## src/rtl/layer5_maxpool_reader.sv

```systemverilog
// layer5_maxpool_reader
// Reads a MAP_WIDTH x MAP_WIDTH map of LANES x LANE_WIDTH words from the
// layer-4 result memory in 2x2 windows (stride 2). For each window it takes
// a per-lane signed max and hands the pooled word to layer 5 over valid/ready.
//
// Optional build macro: LAYER5_POOL_RELU_EN
//   defined   -> negative lanes of the pooled word are clamped to 0 on output
//   undefined -> the raw signed max is output
//
// Ports:
//   clk, rst                    clock, synchronous active-high reset
//   start                       one-cycle pulse, begins a full-map pass
//   read_row_addr/read_col_addr layer-4 memory read address
//   layer4_result_read_signal   layer-4 memory read enable
//   layer4_result_output        layer-4 memory read data
//   pool_data_out               pooled word
//   pool_row_addr/pool_col_addr pooled word position
//   pool_valid / pool_ready     output handshake
//   busy                        a pass is in progress
//   done                        one-cycle pulse after the last word is accepted
module layer5_maxpool_reader #(
    parameter int unsigned MAP_WIDTH    = 12,
    parameter int unsigned LANES        = 8,
    parameter int unsigned LANE_WIDTH   = 16,
    parameter int unsigned READ_LATENCY = 1
) (
    input  logic                          clk,
    input  logic                          rst,
    input  logic                          start,
    output logic [15:0]                   read_row_addr,
    output logic [15:0]                   read_col_addr,
    output logic                          layer4_result_read_signal,
    input  logic [LANES*LANE_WIDTH-1:0]   layer4_result_output,
    output logic [LANES*LANE_WIDTH-1:0]   pool_data_out,
    output logic [15:0]                   pool_row_addr,
    output logic [15:0]                   pool_col_addr,
    output logic                          pool_valid,
    input  logic                          pool_ready,
    output logic                          busy,
    output logic                          done
);

    localparam int unsigned WW   = LANES * LANE_WIDTH;
    localparam int unsigned HALF = MAP_WIDTH / 2;
    localparam int unsigned CW   = (HALF > 1) ? $clog2(HALF) : 1;
    localparam int unsigned DW   = $clog2(READ_LATENCY + 1);
    localparam logic [CW-1:0] LAST_WIN  = CW'(HALF - 1);
    localparam logic [DW-1:0] LAST_DRAIN = DW'(READ_LATENCY - 1);

    typedef enum logic [2:0] {
        S_IDLE,
        S_FETCH,
        S_DRAIN,
        S_OUT,
        S_DONE
    } state_e;

    state_e                  state_q;
    logic [CW-1:0]           wr_q, wc_q;
    logic [CW-1:0]           wr_d, wc_d;
    logic [1:0]              k_q, k_d;
    logic [DW-1:0]           drain_q;
    logic [READ_LATENCY-1:0] smp_vld_q, smp_first_q;
    logic [WW-1:0]           acc_q, acc_d;

    logic [15:0]             rd_row_q, rd_col_q;
    logic                    rd_en_q;
    logic [WW-1:0]           pool_data_q;
    logic [15:0]             pool_row_q, pool_col_q;
    logic                    pool_valid_q, busy_q, done_q;

    assign read_row_addr             = rd_row_q;
    assign read_col_addr             = rd_col_q;
    assign layer4_result_read_signal = rd_en_q;
    assign pool_data_out             = pool_data_q;
    assign pool_row_addr             = pool_row_q;
    assign pool_col_addr             = pool_col_q;
    assign pool_valid                = pool_valid_q;
    assign busy                      = busy_q;
    assign done                      = done_q;

    // Element address inside a window: 2*w + bit, i.e. {w, bit}.
    function automatic logic [15:0] win_addr(input logic [CW-1:0] w, input logic b);
        return 16'({w, b});
    endfunction

    // Output-side lane clamp; the accumulator keeps the raw max.
    function automatic logic [WW-1:0] relu(input logic [WW-1:0] w);
        logic [WW-1:0] r;
        r = w;
`ifdef LAYER5_POOL_RELU_EN
        for (int l = 0; l < int'(LANES); l++) begin
            if (w[l*LANE_WIDTH + LANE_WIDTH - 1]) begin
                r[l*LANE_WIDTH +: LANE_WIDTH] = '0;
            end
        end
`endif
        return r;
    endfunction

    // Raster advance of the window position after a handshake.
    always_comb begin
        k_d  = k_q + 2'd1;
        wr_d = wr_q;
        wc_d = wc_q + CW'(1);
        if (wc_q == LAST_WIN) begin
            wc_d = '0;
            wr_d = wr_q + CW'(1);
        end
    end

    // Accumulator next value including the element sampled this cycle.
    always_comb begin
        acc_d = acc_q;
        if (smp_vld_q[READ_LATENCY-1]) begin
            if (smp_first_q[READ_LATENCY-1]) begin
                acc_d = layer4_result_output;
            end else begin
                for (int l = 0; l < int'(LANES); l++) begin
                    if ($signed(layer4_result_output[l*LANE_WIDTH +: LANE_WIDTH]) >
                        $signed(acc_q[l*LANE_WIDTH +: LANE_WIDTH])) begin
                        acc_d[l*LANE_WIDTH +: LANE_WIDTH] =
                            layer4_result_output[l*LANE_WIDTH +: LANE_WIDTH];
                    end
                end
            end
        end
    end

    // Read-latency pipeline tagging which strobed cycles return data, and
    // which of them is the first element of a window.
    always_ff @(posedge clk) begin
        if (rst) begin
            smp_vld_q   <= '0;
            smp_first_q <= '0;
            acc_q       <= '0;
        end else begin
            smp_vld_q[0]   <= rd_en_q;
            smp_first_q[0] <= (k_q == 2'd0);
            for (int i = 1; i < int'(READ_LATENCY); i++) begin
                smp_vld_q[i]   <= smp_vld_q[i-1];
                smp_first_q[i] <= smp_first_q[i-1];
            end
            acc_q <= acc_d;
        end
    end

    // Control FSM with registered outputs.
    always_ff @(posedge clk) begin
        if (rst) begin
            state_q      <= S_IDLE;
            wr_q         <= '0;
            wc_q         <= '0;
            k_q          <= '0;
            drain_q      <= '0;
            rd_row_q     <= '0;
            rd_col_q     <= '0;
            rd_en_q      <= 1'b0;
            pool_data_q  <= '0;
            pool_row_q   <= '0;
            pool_col_q   <= '0;
            pool_valid_q <= 1'b0;
            busy_q       <= 1'b0;
            done_q       <= 1'b0;
        end else begin
            done_q <= 1'b0;
            case (state_q)
                S_IDLE: begin
                    if (start) begin
                        state_q  <= S_FETCH;
                        wr_q     <= '0;
                        wc_q     <= '0;
                        k_q      <= '0;
                        rd_row_q <= '0;
                        rd_col_q <= '0;
                        rd_en_q  <= 1'b1;
                        busy_q   <= 1'b1;
                    end
                end
                S_FETCH: begin
                    if (k_q == 2'd3) begin
                        state_q <= S_DRAIN;
                        rd_en_q <= 1'b0;
                        drain_q <= '0;
                    end else begin
                        k_q      <= k_d;
                        rd_row_q <= win_addr(wr_q, k_d[1]);
                        rd_col_q <= win_addr(wc_q, k_d[0]);
                    end
                end
                S_DRAIN: begin
                    if (drain_q == LAST_DRAIN) begin
                        state_q      <= S_OUT;
                        pool_valid_q <= 1'b1;
                        pool_data_q  <= relu(acc_d);
                        pool_row_q   <= 16'(wr_q);
                        pool_col_q   <= 16'(wc_q);
                    end else begin
                        drain_q <= drain_q + DW'(1);
                    end
                end
                S_OUT: begin
                    if (pool_ready) begin
                        pool_valid_q <= 1'b0;
                        if (wr_q == LAST_WIN && wc_q == LAST_WIN) begin
                            state_q <= S_DONE;
                            done_q  <= 1'b1;
                            busy_q  <= 1'b0;
                        end else begin
                            state_q  <= S_FETCH;
                            wr_q     <= wr_d;
                            wc_q     <= wc_d;
                            k_q      <= '0;
                            rd_row_q <= win_addr(wr_d, 1'b0);
                            rd_col_q <= win_addr(wc_d, 1'b0);
                            rd_en_q  <= 1'b1;
                        end
                    end
                end
                S_DONE: begin
                    state_q <= S_IDLE;
                end
                default: begin
                    state_q <= S_IDLE;
                end
            endcase
        end
    end

endmodule

```

## config.mk

```make
export PLATFORM = ihp-sg13g2
export DESIGN_NAME = layer5_maxpool_reader
export DESIGN_NICKNAME = d
export VERILOG_FILES = /design/src/rtl/layer5_maxpool_reader.sv
export SDC_FILE = /design/constraint.sdc
export NUM_CORES = 1
export LEC_CHECK = 0
export ABC_AREA = 1
export BUFFER_PORTS_ARGS = -buffer_cell sg13g2_buf_2
export CORE_MARGIN = 25
export CORE_UTILIZATION = 55
export CTS_CLUSTER_SIZE = 4
export DETAILED_ROUTE_END_ITERATION = 10
export HOLD_SLACK_MARGIN = 0.05
export PLACE_DENSITY = 0.81
export SYNTH_ARGS = -nofsm -noshare
export SYNTH_HDL_FRONTEND = slang
export SYNTH_SLANG_ARGS = --single-unit
```

## constraint.sdc

```tcl
create_clock -name clk -period 3.8 [get_ports clk]
set_input_delay 0.38 -clock clk [delete_from_list [all_inputs] [get_ports clk]]
set_output_delay 0.38 -clock clk [all_outputs]
set_load 0.02 [all_outputs]
```

After elaboration in Yosys (flattened, before gate mapping)

Index checks and enable logic that the tools add are counted.
W data, S select, Z words.

Flip-flop bits (word level): 312
Bits of input ports: 132
Output and inout bits: 196
Logic and storage cells: 114

Add/sub/neg operators: 4
Order comparisons: 8
Equality and inequality tests: 13
Multiplexer cells: 53
Bitwise logic cells: 3
Reductions and logical operators: 16

Operator list:

| kind                  | number |
|---|---|
| $mux W128             | 2 |
| $mux W16              | 15 |
| $gt A16 B16 Y1        | 8 |
| $pmux W16 S3          | 2 |
| $mux W3               | 12 |
| $ne A2 B2 Y1 const B  | 7 |
| $pmux W3 S2           | 2 |
| $pmux W3 S4           | 1 |
| $reduce_and A4 Y1     | 3 |
| $mux W1               | 10 |
| $reduce_and A5 Y1     | 2 |
| $mux W2               | 4 |
| $add A3 B1 Y3 const B | 2 |
| $eq A3 B2 Y1 const B  | 2 |
| $eq A3 B3 Y1 const B  | 2 |
| $pmux W1 S2           | 3 |
| $pmux W2 S3           | 1 |
| $reduce_bool A2 Y1    | 3 |
| $reduce_and A2 Y1     | 2 |
| $eq A3 B1 Y1 const B  | 1 |
| $logic_not A3 Y1      | 1 |
| $not A1 Y1            | 3 |
| $pmux W1 S3           | 1 |
| $reduce_and A3 Y1     | 1 |
| 7 further kinds       | 7 |

Logic depth before layout (Yosys ltp)

Gate-level depths: netlist (run 1).

Depth in word-level cells: 5
Depth in mapped cells: 20

Worst setup path before layout (run 1)

OpenSTA, ideal clock, no wires.

Path type: input to register
From: in layer4_result_output[30]
To: reg pool_data_q[23], in the netlist pool_data_out[23]
Arrival time: 1,393 ps
Data required time: 3,672 ps
Path slack: 2,279 ps
Cell stages on the path: 14
Path buffers: 1
Cell sequence: inv_2 -> nor2_2 -> nor4_2 -> nand3b_1 -> nor2_2 -> nand3b_1 -> nand2b_1 -> nand2_1 -> nand2_2 -> nand2_2 -> buf_8 -> nand2_2 -> nand2_2 -> a21oi_2

Longest elaborated chain between the ends: 4

Ends and longest elaborated chain:

| item                   | line | RTL |
|---|---|---|
| start: declaration     | 33   | `input logic [LANES*LANE_WIDTH-1:0] layer4_result_output,` |
| $gt A16 B16 Y1         | 120  | `if ($signed(layer4_result_output[l*LANE_WIDTH +: LANE_WIDTH]) >` |
| $mux W16               | 120  |  |
| $mux W128              | 116  | `if (smp_first_q[READ_LATENCY-1]) begin` |
| $mux W128              | 115  | `if (smp_vld_q[READ_LATENCY-1]) begin` |
| end signal: assignment | 195  | `pool_data_q <= relu(acc_d);` |
| end: declaration       | 68   | `logic [WW-1:0] pool_data_q;` |

Every way passes these cells.
A chain may end at the register's enable or synchronous reset.

Final worst setup path (run 1)

From: reg state_q[2]
To: reg pool_data_q[35], in the netlist pool_data_out[35]

Longest elaborated chain between the ends: 2

Ends and longest elaborated chain:

| item                        | line | RTL |
|---|---|---|
| start: declaration          | 58   | `state_e state_q;` |
| start signal: assignment    | 151  | `state_q <= S_IDLE;` |
| start signal: assignment    | 170  | `state_q <= S_FETCH;` |
| start signal: assignment    | 182  | `state_q <= S_DRAIN;` |
| $eq A3 B2 Y1                | 167  | `case (state_q)` |
| $reduce_and A2 Y1 (no line) | n/a  |  |

Every way passes these cells.

==> results.cfg, run 1 <==
[die]
start_util_pct = 55.60
ios = 328
taps = 0
fp.dieW_um = 278.6
coreArea_mm2 = 0.05171
rows = 60
die_area_mm2 = 0.07764
die_h_um = 278.6

[routing]
first_iter_violations = 1238
num_vias = 15080
routed-wl-metal3_um = 28890
post_drt_wl_per_cell_um = 24.92
drc = 0
wl_um = 68010
via_per_inst = 5.526
drtPass1Iterations = 5
wl_metal4_um = 3716
drtAntennaViolNets = 0
drt-metal2-wl_um = 35410

[cts]
insertion_delay_ns = 0.39
htreeDepth = 4
clock_sinks = 285
postCtsSetupRepairBufs = 0
clockRootBuffer = buf_8
cts_resized = 0
numCtsBuffers = 89
clock_path_buffers = 3
postCtsHoldBufs = 0
cts_tree = built
path_clk_slew_ns = 0.02

[cells_and_area]
final_cell_mix = dfrbpq_1, tiehi, buf_2
nFillCells = 2276
fin_nets = 2853
multi_input_area_mm2 = 0.01199
final_cells = 2729
area_growth_pct = 31.42
seq_area_mm2 = 0.01396
stdcell_area_mm2 = 0.03779
layout-drive-gt1-share_pct = 21.47
utilization_pct = 73.07
num_antenna_cells = 0

[timing]
max_freq_mhz = 473.7
relSlewSlack_pct = 80.99
hold_ws_ns = 0.1690
rsz0062_at_grt = no
drv_slew = 0
skew_ns = 0.009152
fanout_violations = 1
finalWorstPathRequiredPeriod_ns = 2.111
setup_viol = 0
tightest_slew_ns = 0.4768
post-route-period-util_pct = 55.55
final.setup.tns_ns = 0
fin_ws_ns = 1.689
hold_violations = 0

[min_path]
whs_path_depth = 2
hold_path.class = input port to flop
min_from = rst

[pwr]
clock_power_share_pct = 45.7
seq_power_share_pct = 42.3
vdd_ir_drop_max_v = 0.006977
switchingPower_mw = 2.252
power.leakage_nw = 1163
p_sw_share_pct = 20.77
p_int_mw = 8.591
power-per-cell-area_mw_per_mm2 = 287.0
p_comb_share_pct = 12.0
p_total_mw = 10.84

[worst_setup_path]
path_max_fanout = 8
cp_data_required_time_ns = 4.06
worstSetupStartpointType = flop
rr_startpoint = state_q[2]
path_class = flop to flop
worst_ep_arrival_time_ns = 2.37
crit_start = state_q[2]
cp-end-kind = flop
reg2reg_slack_ns = 1.69
reg2regPathDepth = 10

[placed_design]
dpl.hpwl_um = 53380
place_ws_ns = 1.648
dpl-instance-area_mm2 = 0.03340
place_congestion = 0.5708
post-place-cells = 2630
port_buffers = 277

[run_status]
violations = fanout limit
status = finished with violations

[yosys]
synth_seq_area_share_pct = 48.56
synth_cell_type_count = 35
synthesis.area_mm2 = 0.02875
syn_area_per_cell_um2 = 14.14
synth_ff_type = dfrbpq_1
synthCells = 2033
yosys_warnings = 1
ys_seq_elements = 285

[global_route]
overflow = 0
grt_pass1_vias = 15010
grt_pass1_wl_um = 103000
antenna_found_initial = 0
track_usage_pct = 11.24
grt_max_degree = 17

[job]
max_cap_viol_count = 0
sequential cells by signal, indices dropped and copies added (netlist names), 3 cells and up:
signal	cells
wc_q	3
pool_row_addr	3
wr_q	3
state_q	3
read_col_addr	3
pool_col_addr	3
pool_data_out	128
acc_q	128
read_row_addr	4
path summary, 6_finish.rpt:
check                                         end
worst min-delay path                    acc_q[17]
worst min register to register          smp_vld_q
worst max-delay path            pool_data_out[35]
worst max register to register  pool_data_out[35]
power groups by stage:
stage                     registers (mW)  logic [mW]  clock network [mW]
final                               4.59        1.30                4.95
after global routing                4.61        1.45                5.11
after CTS                           4.59        1.29                4.97
after detailed placement            4.61        1.27                   0
after global placement              4.60        1.23                   0
after floorplan                     4.64       0.856                   0
cells in the mapped netlist (3+ instances only):
library cell    n  area share [%]
nor3_2          6            0.34
inv_2          16            0.40
nor2b_1        20            0.63
dfrbpq_1      285              49
xnor2_1         6            0.30
nor2_1        242             6.1
buf_1         127             3.2
a22oi_1        32             1.2
nand4_1        14            0.53
nor2_2          7            0.27
nor4_2          5            0.38
nor4_1         14            0.53
nand2_2       145             5.5
nor3_1         29            0.92
buf_8           9            0.74
nand2b_1       31            0.98
o21ai_1       192             6.1
nand3_1       125             3.9
a21oi_1       162             5.1
nand3b_1       19            0.84
buf_2           7            0.22
inv_1         253             4.8
and3_1          3            0.13
a21o_1          4            0.18
buf_4           5            0.25
a21oi_2        27             1.4
a221oi_1        7            0.35
nand2_1       232             5.9
routing by layer:
layer	part of all wire, %	track usage (%)
Metal5	0	0
Metal3	42	16.95
Metal2	52	28.55
Metal4	5.5	0.7332
layout make-up:
cell class | instances | area share, %
Multi-Input combinational cell | 1327 | 31.73
Clock inverter | 2 | 0.03361
Inverter | 271 | 4.009
Tie cell | 335 | 6.434
Clock buffer | 97 | 11.59
Sequential cell | 285 | 36.95
Timing Repair Buffer | 412 | 9.253
worst max-delay path, stage by stage (launching register included):
cell	delay [ns]
dfrbpq_1	0.21
inv_1	0.08
nand2_1	0.11
nor2_1	0.40
buf_2	0.24
buf_1	0.18
buf_1	0.21
buf_1	0.18
buf_1	0.19
o21ai_1	0.09
a21oi_1	0.09
cells by family (layout without fill, tap and decap cells):
logic type	count (synthesis)	after routing	share of synthesized area, %
simple gates	896	896	27.08
compound gates	424	424	14.27
buf+inv	419	782	9.687
flops	285	285	48.56
xor+xnor	7	7	0.3534
other cells	2	335	0.05048
Note: power is estimated with default switching activity, not from simulation.
==> run 2, diff against run 1 <==
==> constraint.sdc (replaced) <==
create_clock -name clk -period 2 [get_ports clk]
set_input_delay 0.2 -clock clk [delete_from_list [all_inputs] [get_ports clk]]
set_output_delay 0.2 -clock clk [all_outputs]
set_load 0.02 [all_outputs]
==> run 2 against run 1 <==
Compared with the run above:
- the flow still finishes with violations (fanout limit)
- flip-flop and latch count did not move
- via count is 0.94% higher
- die area stayed put
- sequential share of layout area decreased by 0.56 points
- clock-buffer cell count unchanged
- routed wire length increased by 1.2%
- non-clock buffer count up 43
- critical path depth increased by 6
- utilization increased by 1.1 points
- hold slack got worse by 0.087 ns
- combinational power is 95% higher
- highest routed layer unchanged
==> results.cfg, run 2 (synthesis results as in run 1) <==
[run_status]
status = finished with violations
violations = fanout limit

[global_route]
grt_pass1_wl_um = 104700
grt_pass1_vias = 15180
overflow = 0
track_usage_pct = 11.40
grt_max_degree = 17
antenna_found_initial = 0

[cts]
numCtsBuffers = 89
htreeDepth = 4
clockRootBuffer = buf_8
cts_tree = built
path_clk_slew_ns = 0.02
clock_sinks = 285
clock_path_buffers = 3
insertion_delay_ns = 0.40

[worst_setup_path]
max_stage_delay_ns = 0.36
cp_data_required_time_ns = 2.27
path_max_fanout = 7
worstSetupStartpointType = input port
crit_chain = dlygate4sd3_1 > buf_2 > inv_2 > nor2_2 > nor4_2 > nand3b_1 > nor2_2 > nand3b_1 > nand2b_1 > nand2_1 > nand2_2 > nand2_2 > buf_1 > nand2b_1 > nand2_1 > a21oi_1
worst_ep_arrival_time_ns = 2.03
crit_slowest_cell = dlygate4sd3_1
path_class = input port to flop
cp-end-kind = flop

[timing]
fanout_violations = 1
rsz0062_at_grt = no
skew_ns = 0.008952
drv_slew = 0
max_freq_mhz = 569.4
finalWorstPathRequiredPeriod_ns = 1.756
hold_violations = 0
final.setup.tns_ns = 0
relSlewSlack_pct = 85.69
tightest_slew_ns = 0.3588
hold_ws_ns = 0.08181
post-route-period-util_pct = 87.81
setup_viol = 0

[cells_and_area]
fin_nets = 2896
final_cell_mix = buf_2, dfrbpq_1, tiehi
layout_commonest_cell = buf_2
layout-drive-gt1-share_pct = 21.50
area_growth_pct = 33.46
num_antenna_cells = 0

[pwr]
vdd_ir_drop_max_v = 0.01192
p_total_mw = 20.68
power-per-cell-area_mw_per_mm2 = 538.9
power.leakage_nw = 1133

[routing]
first_iter_violations = 879
via_per_inst = 5.492
wl_um = 68810
routed-wl-metal3_um = 28830
drtAntennaViolNets = 0
num_vias = 15220
drtPass1Iterations = 5
post_drt_wl_per_cell_um = 24.82
wl_metal4_um = 3310
drt-metal2-wl_um = 36670
drc = 0

[die]
taps = 0
ios = 328
die_h_um = 278.6
die_area_mm2 = 0.07764
start_util_pct = 55.60
coreArea_mm2 = 0.05171
fp.dieW_um = 278.6
rows = 60

[placed_design]
dpl.hpwl_um = 53250
port_buffers = 277
place_congestion = 0.5729

[min_path]
hold_path.class = input port to flop

[job]
max_cap_viol_count = 0
## run 2: cell types whose count changed in the layout (fill, tap and decap cells not counted)
| cell | previous run | this run |
|---|---|---|
| dlygate4sd3_1 | 0 | 25 |
| buf_1 | 133 | 141 |
| buf_8 | 1 | 3 |
| buf_2 | 279 | 287 |
## run 2: path summary, 6_finish.rpt
kind / endpoint / slack (ns) / startpoint / cells past startpoint
setup / recovery: pool_data_out[25] / 0.24 / layer4_result_output[30] / 16
hold / removal: acc_q[64] / 0.08 / layer4_result_output[64] / 5
setup reg to reg: wc_q[2] / 0.25 / wc_q[0] / 14
hold reg to reg: smp_vld_q / 0.31 / layer4_result_read_signal / 1
## run 2: area by class of cell
cell class / instances / area (um^2)
Inverter: 271 / 1515
Timing Repair Buffer: 455 / 4082
Tie cell: 335 / 2431
Clock inverter: 2 / 12.70
Multi-Input combinational cell: 1327 / 11990
Clock buffer: 97 / 4378
Sequential cell: 285 / 13960
Fill cell: 2250 / 13340
## run 2: layer usage
layer	global-route usage [%]	part of all wire [%]	up-vias
Metal5	0	0	-
Metal4	0.7165	4.8	0
Metal3	17.01	42	474
Metal2	29.21	53	6836
Metal1	-	-	7913
## run 2: metrics by stage
stage	worst slack [ns]	std cells	util, %	area, um^2
2_1_floorplan	0.6592	2366	-	31170
3_3_place_gp	0.3234	2648	64.93	33570
3_5_place_dp	0.2214	2648	64.93	33570
4_1_cts	0.2833	2772	74.21	38370
5_1_grt	0.1147	2772	74.21	38370
6_report	0.2439	2772	74.21	38370
## run 2: critical path, delay by kind of cell
kind	cells	cell delay, ns
buf+inv	4	0.70
simple gates	11	1.06
compound gates	1	0.06
## run 2: report_power, final
| group | internal, mW | switching, mW |
|---|---|---|
| Clock | 6.97 | 2.45 |
| Combinational | 0.887 | 1.65 |
| Sequential | 8.50 | 0.213 |
## run 2: repair_timing
action                                 4_1_cts  5_1_grt
hold buffers                                25        0
setup buffers                                0        0
gates resized for setup                      0        0
endpoints found under the hold margin       32        0
==> run 3, diff against run 2 <==
--- a/config.mk
+++ b/config.mk
@@ -6,13 +6,13 @@
 export NUM_CORES = 1
 export LEC_CHECK = 0
 export ABC_AREA = 1
-export BUFFER_PORTS_ARGS = -buffer_cell sg13g2_buf_2
 export CORE_MARGIN = 25
 export CORE_UTILIZATION = 55
 export CTS_CLUSTER_SIZE = 4
 export DETAILED_ROUTE_END_ITERATION = 10
+export DONT_BUFFER_PORTS = 1
 export HOLD_SLACK_MARGIN = 0.05
-export PLACE_DENSITY = 0.81
+export PLACE_DENSITY = 0.73
 export SYNTH_ARGS = -nofsm -noshare
 export SYNTH_HDL_FRONTEND = slang
 export SYNTH_SLANG_ARGS = --single-unit
==> run 3 against run 2 <==
Compared with the run above:
- the flow still finishes with violations (fanout limit)
- clock-buffer cell count unchanged
- final area rose by 1.8%
- first-iteration DRC count increased by 23%
- fmax shrank 8.6%
- critical endpoint is now acc_q[16]
- via count up 0.51%
- sequential power grew 2%
- utilization increased by 1.3 points
- flip-flop and latch count did not move
- power increased by 0.94%
- global-route usage is 0.60 points higher
- routed wire length up 7.6%
- critical path type unchanged
- register-to-register slack got worse by 0.15 ns
==> results.cfg, run 3 (synthesis results as in run 1) <==
[worst_setup_path]
crit_family = buffers and inverters
crit_chain = dlygate4sd3_1 > inv_1 > nand2_1 > nand3_1 > inv_1 > o21ai_1 > a21oi_1 > o21ai_1 > nand2_1 > nand2b_1 > nand2_2 > nand2_2 > nand2_2 > buf_8 > nand2_1 > nand2_2 > nor2_1 > dlygate4sd3_1
cp-end-kind = flop
rr_startpoint = acc_q[17]
worst-path-buf-inv = 5
reg2regPathDepth = 17
path_class = input port to flop
cp.depth = 18
crit_end = acc_q[16]
reg2reg_slack_ns = 0.10
cp_data_required_time_ns = 2.27
cpMostUsedCell = nand2_2
max_stage_delay_ns = 0.37
crit_start = layer4_result_output[17]
rr_endpoint = acc_q[16]
crit_slowest_cell = dlygate4sd3_1
path_max_fanout = 5
worst_ep_arrival_time_ns = 2.19
worstSetupStartpointType = input port

[global_route]
track_usage_pct = 12.00
overflow = 0
grt_pass1_vias = 15020
grt_max_degree = 72
antenna_found_initial = 0
grt_pass1_wl_um = 108200

[cts]
insertion_delay_ns = 0.39
clock_path_buffers = 3
htreeDepth = 4
path_clk_slew_ns = 0.02
clock_sinks = 285
cts_tree = built
numCtsBuffers = 89
clockRootBuffer = buf_8

[die]
fp.dieW_um = 278.6
ios = 328
rows = 60
start_util_pct = 55.60
taps = 0
die_area_mm2 = 0.07764
die_h_um = 278.6
coreArea_mm2 = 0.05171

[timing]
hold_violations = 0
post-route-period-util_pct = 96.03
setup_viol = 0
relSlewSlack_pct = 80.26
tightest_slew_ns = 0.4950
finalWorstPathRequiredPeriod_ns = 1.921
fin_ws_ns = 0.07932
rsz0062_at_grt = yes
drv_slew = 0
fanout_violations = 2
max_freq_mhz = 520.6
skew_ns = 0.009602
hold_ws_ns = 0.07789

[placed_design]
dpl.hpwl_um = 49670
place_ws_ns = 0.2813
place_congestion = 0.5667
dpl-instance-area_mm2 = 0.03111
port_buffers = 0

[cells_and_area]
layout_commonest_cell = tiehi
area_growth_pct = 35.85
multi_input_area_mm2 = 0.01207
nFillCells = 2113
stdcell_area_mm2 = 0.03906
layout-drive-gt1-share_pct = 14.10
fin_nets = 2811
seq_area_mm2 = 0.01396
num_antenna_cells = 0
final_cell_mix = tiehi, dfrbpq_1, inv_1

[routing]
wl_um = 74070
post_drt_wl_per_cell_um = 27.57
drtPass1Iterations = 7
via_per_inst = 5.694
num_vias = 15300
drc = 0
drtAntennaViolNets = 0
first_iter_violations = 1085

[run_status]
status = finished with violations
violations = fanout limit

[pwr]
p_total_mw = 20.87
power-per-cell-area_mw_per_mm2 = 534.3
vdd_ir_drop_max_v = 0.01290
power.leakage_nw = 1137

[min_path]
hold_path.class = input port to flop

[job]
max_cap_viol_count = 0
-- run 3: routing by layer --
metal	global-route usage, %	routed length (um)
Metal2	29.57	37610
Metal4	0.7943	3834
Metal3	18.80	32620
Metal5	0	0
-- run 3: worst reg2reg max path, delay by kind of cell (launching register included) --
family,cells,stage delay (ns)
flops,1,0.18
compound gates,3,0.38
buf+inv,4,0.58
simple gates,10,0.65
-- run 3: stage by stage --
step,setup TNS [ns],utilization [%],std cells
6_report,0,75.54,2687
5_1_grt,-0.1552,75.54,2687
4_1_cts,0,74.71,2652
3_5_place_dp,0,60.15,2361
3_3_place_gp,0,60.14,2360
2_1_floorplan,0,-,2366
-- run 3: area by class of cell --
cell class | instances | area share, %
inverters | 271 | 3.888
tie cells | 335 | 6.224
clock inverters | 2 | 0.03252
clock buffers | 97 | 11.21
repair buffers | 370 | 12.00
flip-flops and latches | 285 | 35.75
multi-input cells | 1327 | 30.90
-- run 3: report_power, final --
| group | switching [mW] | internal (mW) |
|---|---|---|
| combinational | 1.46 | 1.04 |
| clock | 2.50 | 6.98 |
| sequential | 0.394 | 8.50 |
| total | 4.35 | 16.5 |
-- run 3: worst min path at each step --
stage | startpoint | endpoint | slack, ns | cells after the start
finish | layer4_result_output[3] | pool_data_out[3] | 0.08 | 4
global route | layer4_result_output[3] | pool_data_out[3] | 0.07 | 4
CTS | layer4_result_output[3] | pool_data_out[3] | 0.05 | 4
detailed placement | wr_q[0] | pool_row_addr[0] | 0.34 | 2
global placement | wr_q[0] | wr_q[0] | 0.34 | 2
floorplan | wc_q[1] | pool_col_addr[1] | 0.31 | 2
-- run 3: timing repair --
action                     CTS  global route
setup endpoints to repair    0            43
setup buffers                0            36
resized for setup            0            65
hold buffers               192             1
hold endpoints to repair   257            13
